### config.mk
export PLATFORM = asap7
export DESIGN_NAME = cv_frame_scheduler
export DESIGN_NICKNAME = d
export VERILOG_FILES = /design/src/rtl/cv_frame_scheduler.sv
export SDC_FILE = /design/constraint.sdc
export NUM_CORES = 1
export LEC_CHECK = 0
export BUFFER_PORTS_ARGS = -buffer_cell BUFx2_ASAP7_75t_R
export CAP_MARGIN = 20
export CELL_PAD_IN_SITES_DETAIL_PLACEMENT = 2
export CELL_PAD_IN_SITES_GLOBAL_PLACEMENT = 2
export CORE_MARGIN = 3
export CORE_UTILIZATION = 35
export CORNER = BC
export DETAILED_ROUTE_END_ITERATION = 6
export GPL_TIMING_DRIVEN = 0
export HOLD_SLACK_MARGIN = 3.0
export PLACE_DENSITY = 0.74
export SYNTH_ARGS = -nofsm -noshare
export SYNTH_HDL_FRONTEND = slang
export SYNTH_SLANG_ARGS = --single-unit
### constraint.sdc
# times in ps, capacitances in fF
create_clock -name i_Clock -period 530 [get_ports i_Clock]
set_input_delay 53 -clock i_Clock [delete_from_list [all_inputs] [get_ports i_Clock]]
set_output_delay 53 -clock i_Clock [all_outputs]
set_load 1 [all_outputs]
### src/rtl/cv_frame_scheduler.sv
// cv_frame_scheduler: synchronises SPI CV frames into i_Clock, shadows them and commits on the sample strobe
//
// Ports:
//   i_Clock, i_Reset          system clock, synchronous active-high reset
//   i_Frame_Done              asynchronous frame-valid level from the SPI receiver
//   i_Data0..i_Data4          CV words, stable while i_Frame_Done is high
//   i_Sample_Strobe           one-cycle pulse at the audio sample rate
//   o_CV0..o_CV4              committed CV values
//   o_Update                  one-cycle pulse when o_CVx were written
//   o_Link_OK                 frames arriving within TIMEOUT_CYCLES
//   o_Overrun                 sticky: a captured frame was replaced before it was committed
//   o_Frame_Count             captured-frame counter, wraps 255->0
//
// Optional feature macro: CV_TIMEOUT_DEFAULT_EN (load DEFAULT_CV on the first strobe after a link timeout)
module cv_frame_scheduler #(
    parameter int CHANNELS = 5,
    parameter int WIDTH = 16,
    parameter int TIMEOUT_CYCLES = 1000000,
    parameter logic [WIDTH-1:0] DEFAULT_CV = '0
) (
    input  logic             i_Clock,
    input  logic             i_Reset,
    input  logic             i_Frame_Done,
    input  logic [WIDTH-1:0] i_Data0,
    input  logic [WIDTH-1:0] i_Data1,
    input  logic [WIDTH-1:0] i_Data2,
    input  logic [WIDTH-1:0] i_Data3,
    input  logic [WIDTH-1:0] i_Data4,
    input  logic             i_Sample_Strobe,
    output logic [WIDTH-1:0] o_CV0,
    output logic [WIDTH-1:0] o_CV1,
    output logic [WIDTH-1:0] o_CV2,
    output logic [WIDTH-1:0] o_CV3,
    output logic [WIDTH-1:0] o_CV4,
    output logic             o_Update,
    output logic             o_Link_OK,
    output logic             o_Overrun,
    output logic [7:0]       o_Frame_Count
);
    localparam int WD_W = $clog2(TIMEOUT_CYCLES + 1);
    localparam logic [WD_W-1:0] WD_MAX = WD_W'(TIMEOUT_CYCLES);
    localparam logic [WD_W-1:0] WD_LAST = WD_W'(TIMEOUT_CYCLES - 1);

`ifdef CV_TIMEOUT_DEFAULT_EN
    typedef enum logic [1:0] {IDLE, PENDING, TOUT} state_t;
    localparam state_t TIMEOUT_STATE = TOUT;
`else
    typedef enum logic [1:0] {IDLE, PENDING} state_t;
    localparam state_t TIMEOUT_STATE = IDLE;
    logic unused_default;
    assign unused_default = ^DEFAULT_CV;
`endif

    state_t state;
    logic sync_meta, sync_q, sync_prev;
    logic [WD_W-1:0] watchdog;
    logic [WIDTH-1:0] din [CHANNELS];
    logic [WIDTH-1:0] shadow [CHANNELS];
    logic [WIDTH-1:0] cv [CHANNELS];
    logic capture, timeout;

    assign din[0] = i_Data0;
    assign din[1] = i_Data1;
    assign din[2] = i_Data2;
    assign din[3] = i_Data3;
    assign din[4] = i_Data4;
    assign o_CV0 = cv[0];
    assign o_CV1 = cv[1];
    assign o_CV2 = cv[2];
    assign o_CV3 = cv[3];
    assign o_CV4 = cv[4];

    // Capture lands on the third edge after the flag rises: meta, sync, then the prev flop closes the edge.
    assign capture = sync_q & ~sync_prev;
    // Fires once, on the edge where the watchdog reaches its saturation value.
    assign timeout = ~capture & (watchdog == WD_LAST);

    always_ff @(posedge i_Clock) begin
        if (i_Reset) begin
            sync_meta <= 1'b0;
            sync_q <= 1'b0;
            sync_prev <= 1'b0;
            watchdog <= '0;
            shadow <= '{default: '0};
            cv <= '{default: '0};
            state <= IDLE;
            o_Update <= 1'b0;
            o_Link_OK <= 1'b0;
            o_Overrun <= 1'b0;
            o_Frame_Count <= 8'd0;
        end else begin
            sync_meta <= i_Frame_Done;
            sync_q <= sync_meta;
            sync_prev <= sync_q;
            o_Update <= 1'b0;
            watchdog <= capture ? '0 : (watchdog == WD_MAX ? watchdog : watchdog + WD_W'(1));
            if (capture) begin
                shadow <= din;
                o_Frame_Count <= o_Frame_Count + 8'd1;
                o_Link_OK <= 1'b1;
                state <= PENDING;
                // A strobe coinciding with a new capture still commits the frame it replaces.
                if (state == PENDING) begin
                    if (i_Sample_Strobe) begin
                        cv <= shadow;
                        o_Update <= 1'b1;
                    end else begin
                        o_Overrun <= 1'b1;
                    end
                end
            end else if (timeout) begin
                o_Link_OK <= 1'b0;
                state <= TIMEOUT_STATE;
            end else if (i_Sample_Strobe && state == PENDING) begin
                cv <= shadow;
                o_Update <= 1'b1;
                state <= IDLE;
            end
`ifdef CV_TIMEOUT_DEFAULT_EN
            else if (i_Sample_Strobe && state == TOUT) begin
                cv <= '{default: DEFAULT_CV};
                o_Update <= 1'b1;
                state <= IDLE;
            end
`endif
        end
    end
endmodule
Word-level counts from Yosys, hierarchy flattened:

Cells that the tools add are included.

* register bits: 195
* bits of input ports: 84
* output and inout port bits: 91

* add/sub/neg operators: 2
* equality and inequality tests: 5
* muxes and demuxes: 15
* bitwise operators: 5
* reductions and logical operators: 7

Operators with widths (number)
* 80-bit 2-to-1 mux: 5
* 20-bit == test (second input constant): 2
* 20-bit by 1-bit adder with 20-bit output (second input constant): 1
* 1-bit 2-to-1 mux: 10
* 8-bit by 1-bit adder with 8-bit output (second input constant): 1
* 2-bit inequality test (second input constant): 2
* 4-bit AND reduction: 1
* 2-bit nonzero test: 2
* 1-bit inverter: 3
* 3-bit AND reduction: 1
* 3-bit nonzero test: 1
* 1-bit bitwise AND: 2
* 2-bit by 1-bit inequality test with 1-bit output (second input constant): 1
* 2-bit OR reduction: 1
* 1-bit logical AND: 1

Depth between registers and ports, before layout:

* depth in word-level cells: 6
* mapped depth: 7
* gate-level depth less buffers: 4

Worst setup path after synthesis:

Ideal clock, no wire load.

* path type: in2reg
* from: input i_Reset
* to: register cv (netlist bit o_CV0[0])
* setup time: 8.8 ps
* arrival time: 188.9 ps
* required time: 521.2 ps
* setup slack: 332.3 ps
* stages on the path: 7
* path buffers: 3
* path through: BUFx2 > BUFx2 > BUFx2 > NOR2x1 > OA21x2 > AO21x1 > OR3x2

RTL lines
* start: declaration: RTL line 22 `input logic i_Reset,`
* end signal: assignment: RTL line 105 `cv <= shadow;`
* end signal: assignment: RTL line 115 `cv <= shadow;`
* end: declaration: RTL line 59 `logic [WIDTH-1:0] cv [CHANNELS];`

Worst setup path in the final report:

* from: register watchdog[12]
* to: register cv (netlist bit o_CV1[9])

* word-level cells in the longest chain between the ends: 4

Ends and longest elaborated chain
* start: declaration: RTL line 56 `logic [WD_W-1:0] watchdog;`
* start signal: assignment: RTL line 96 `watchdog <= capture ? '0 : (watchdog == WD_MAX ? watchdog : watchdog + WD_W'(1));`
* 20-bit == test: RTL line 76 `assign timeout = ~capture & (watchdog == WD_LAST);`
* 1-bit bitwise AND: RTL line 76
* 2-bit inequality test (no line)
* 4-bit AND reduction (no line)

Every way passes these cells.
A chain may end at the register's enable or synchronous reset.

==> impl_metrics.toml <==
[drt]
wl_m2_mm = 2.228
wl_per_cell_um = 3.097
vias = 13864
drtPass1Iterations = 4
drc = 0
drt-total-wl_mm = 5.463
ant_nets = 0
dr_wl_m3_mm = 2.518
m4_length_um = 472
drtIter0Drc = 260
viasPerCell = 7.859

[clocking]
htree_levels = 4
clockBufferDepth = 2
cts_tree = "built"
clkTransAtPathRegs_ps = 13
hold_buffers = 1
cts_root_buf = "BUFx8"
cts_buffers = 17
ctsResizeCount = 0
clock_latency_ps = 70
cts_sinks = 195
post-cts-setup-buffer-count = 0

[yosys]
ys_ff_latch = 195
syn_area_um2 = 170.5
synth.avg_cell_area_um2 = 0.1242
ys_warn_count = 1
ys_seq_area_share_pct = 33.36
synth.distinct_cells = 28
syn_inst = 1373
synth_fp_nets = 1457

[status]
status = "complete, no violations"

[global_route]
grt_pass1_vias = 13086
grt_pass1_wl_mm = 7.878
grt_max_degree = 19
gr-usage-all-layers_pct = 8.048
grt_overflow = 0

[die]
initial_core_util_pct = 35.82
io_pins = 175
dieArea_um2 = 787.9
core_um2 = 475.9
die_y_um = 28.07
die_w_um = 28.07
row_count = 80

[cells_and_area]
diodes = 0
final_common_cell = "BUFx2"
layout.nets = 1675
final_layout_size_suffix_gt1_share_pct = 45.51
syn_to_final_growth_pct = 16.46
mostFrequentLayoutCells = "BUFx2 (350), DFFHQNx1 (195), INVx1 (182)"

[pwr]
leakagePower_nw = 139.6
powerDensity_nw_per_um2 = 6831
finalPower_mw = 1.356
p_int_mw = 1.007
swShare_pct = 25.73
p_sw_uw = 349.0
power_frac_comb_pct = 10.0
ir_worst_vdd_mv = 4.138
p_clk_share_pct = 47.0
seqPwrFrac_pct = 43.0

[timing]
slew_violations = 0
setup_viol = 0
rsz0062_at_grt = "no"
min_period_over_period_pct = 42.14
relSlewSlack_pct = 73.60
fin_crit_ps = 223.4
tns_ps = 0
timing.fmax_mhz = 4477
final_hold_viol_count = 0
worst_slew_pin_slew_ps = 84.49
fin_skew_ps = 11.95
whs_ps = 6.985

[job]
maxCapViolCount = 0

[worst_hold_path]
hold_start = "i_Data3[7]"
hold_path_class = "in -> reg"
hold_depth = 2
whs_endpoint = "shadow[23]"

[setup_path]
r2r-end = "o_CV1[9]"
r2r_setup_slack_ps = 307
worstPathRequired_ps = 583
worstPathMaxFanout = 10
critPathCaptureType = "flip-flop"
reg2regPathDepth = 5
r2r_start = "watchdog[12]"
worstPathArrival_ps = 276
start_kind = "flip-flop"
crit_type = "reg -> reg"

[place]
port_buffers = 173
gp_congestion = 0.5575
hpwl_mm = 4.009
-- layout make-up --
type | instances | area, µm²
Fill cell | 3017 | 277.4
Multi-Input combinational cell | 831 | 92.77
Sequential cell | 195 | 56.86
Timing Repair Buffer | 199 | 14.51
Buffer | 165 | 12.87
Inverter | 182 | 7.961
Clock buffer | 21 | 6.415
Tap cell | 160 | 4.666
Clock inverter | 11 | 2.479
-- critical path, cell delays in order, from the launching register on --
cell,delay [ps]
DFFHQNx1,53
AND2x2,19
AND5x1,56
BUFx2,34
AND5x1,31
OR3x2,13
-- through the flow --
stage | area (µm²) | cells | util (%) | setup WS (ps)
floorplan | 170.5 | 1373 | - | 332.3
global placement | 187.7 | 1706 | 39.45 | 297.8
detailed placement | 187.7 | 1706 | 39.45 | 297.2
CTS | 196.7 | 1739 | 41.34 | 312.2
global route | 198.5 | 1764 | 41.72 | 301.9
finish | 198.5 | 1764 | 41.72 | 306.6
-- power by group through the flow --
stage | clock, mW | combinational [mW] | sequential [mW]
floorplan | 0 | 0.0960 | 0.600
global placement | 0 | 0.130 | 0.601
global route | 0.662 | 0.142 | 0.584
detailed placement | 0 | 0.131 | 0.601
CTS | 0.643 | 0.132 | 0.584
finish | 0.638 | 0.135 | 0.584
-- synthesized netlist by cell type (all sizes together) --
cell type	number	area [µm²]
AND5	83	9.681
DFFHQN	195	56.86
OR5	5	0.5832
AOI21	3	0.3499
AND4	84	8.573
OR4	8	0.8165
OA31	80	17.50
OA21	81	8.267
XOR2	3	0.4811
AO21	167	14.61
AND2	7	0.6124
OR3	92	9.069
XNOR2	2	0.3208
BUF	165	12.87
OR2	3	0.3499
NOR2	87	7.669
INV	182	7.961
AND3	17	1.502
OAI21	12	1.400
OA211	86	10.03
NAND2	11	0.9623
-- cells by family (layout without fill, tap and decap cells) --
family,Yosys count,count (layout),share of synthesized area [%]
AO/OA/AOI/OAI,429,429,30.59
AND/OR/NAND/NOR,397,397,23.36
buffers and inverters,347,578,12.22
flip-flops,195,195,33.36
XOR/XNOR,5,5,0.4704
-- routing by layer --
layer  global-route usage (%)  vias up  share of wire, %
M2                      17.78     7728                41
M4                      3.528      136               8.6
M7                          0        -                 0
M6                          0        2                 0
M5                      2.549        2               4.4
M1                          -     5371                 -
M3                      15.42      625                46
-- worst max path at each step --
stage	cells past startpoint	slack, ps	startpoint	to
after floorplan	7	332	i_Reset	o_CV0[0]
after global placement	6	298	i_Reset	watchdog[15]
after detailed placement	6	297	i_Reset	watchdog[15]
after CTS	5	312	watchdog[12]	o_CV2[11]
after global routing	5	302	watchdog[12]	o_CV1[9]
final	5	307	watchdog[12]	o_CV1[9]
-- registers in the layout, indices dropped and copies added, names as in the netlist, 8 cells and up --
name,count
o_Frame_Count,8
shadow,80
o_CV0,16
o_CV1,16
o_CV3,16
o_CV4,16
o_CV2,16
watchdog,20
Power figures use the tool's default switching activity.
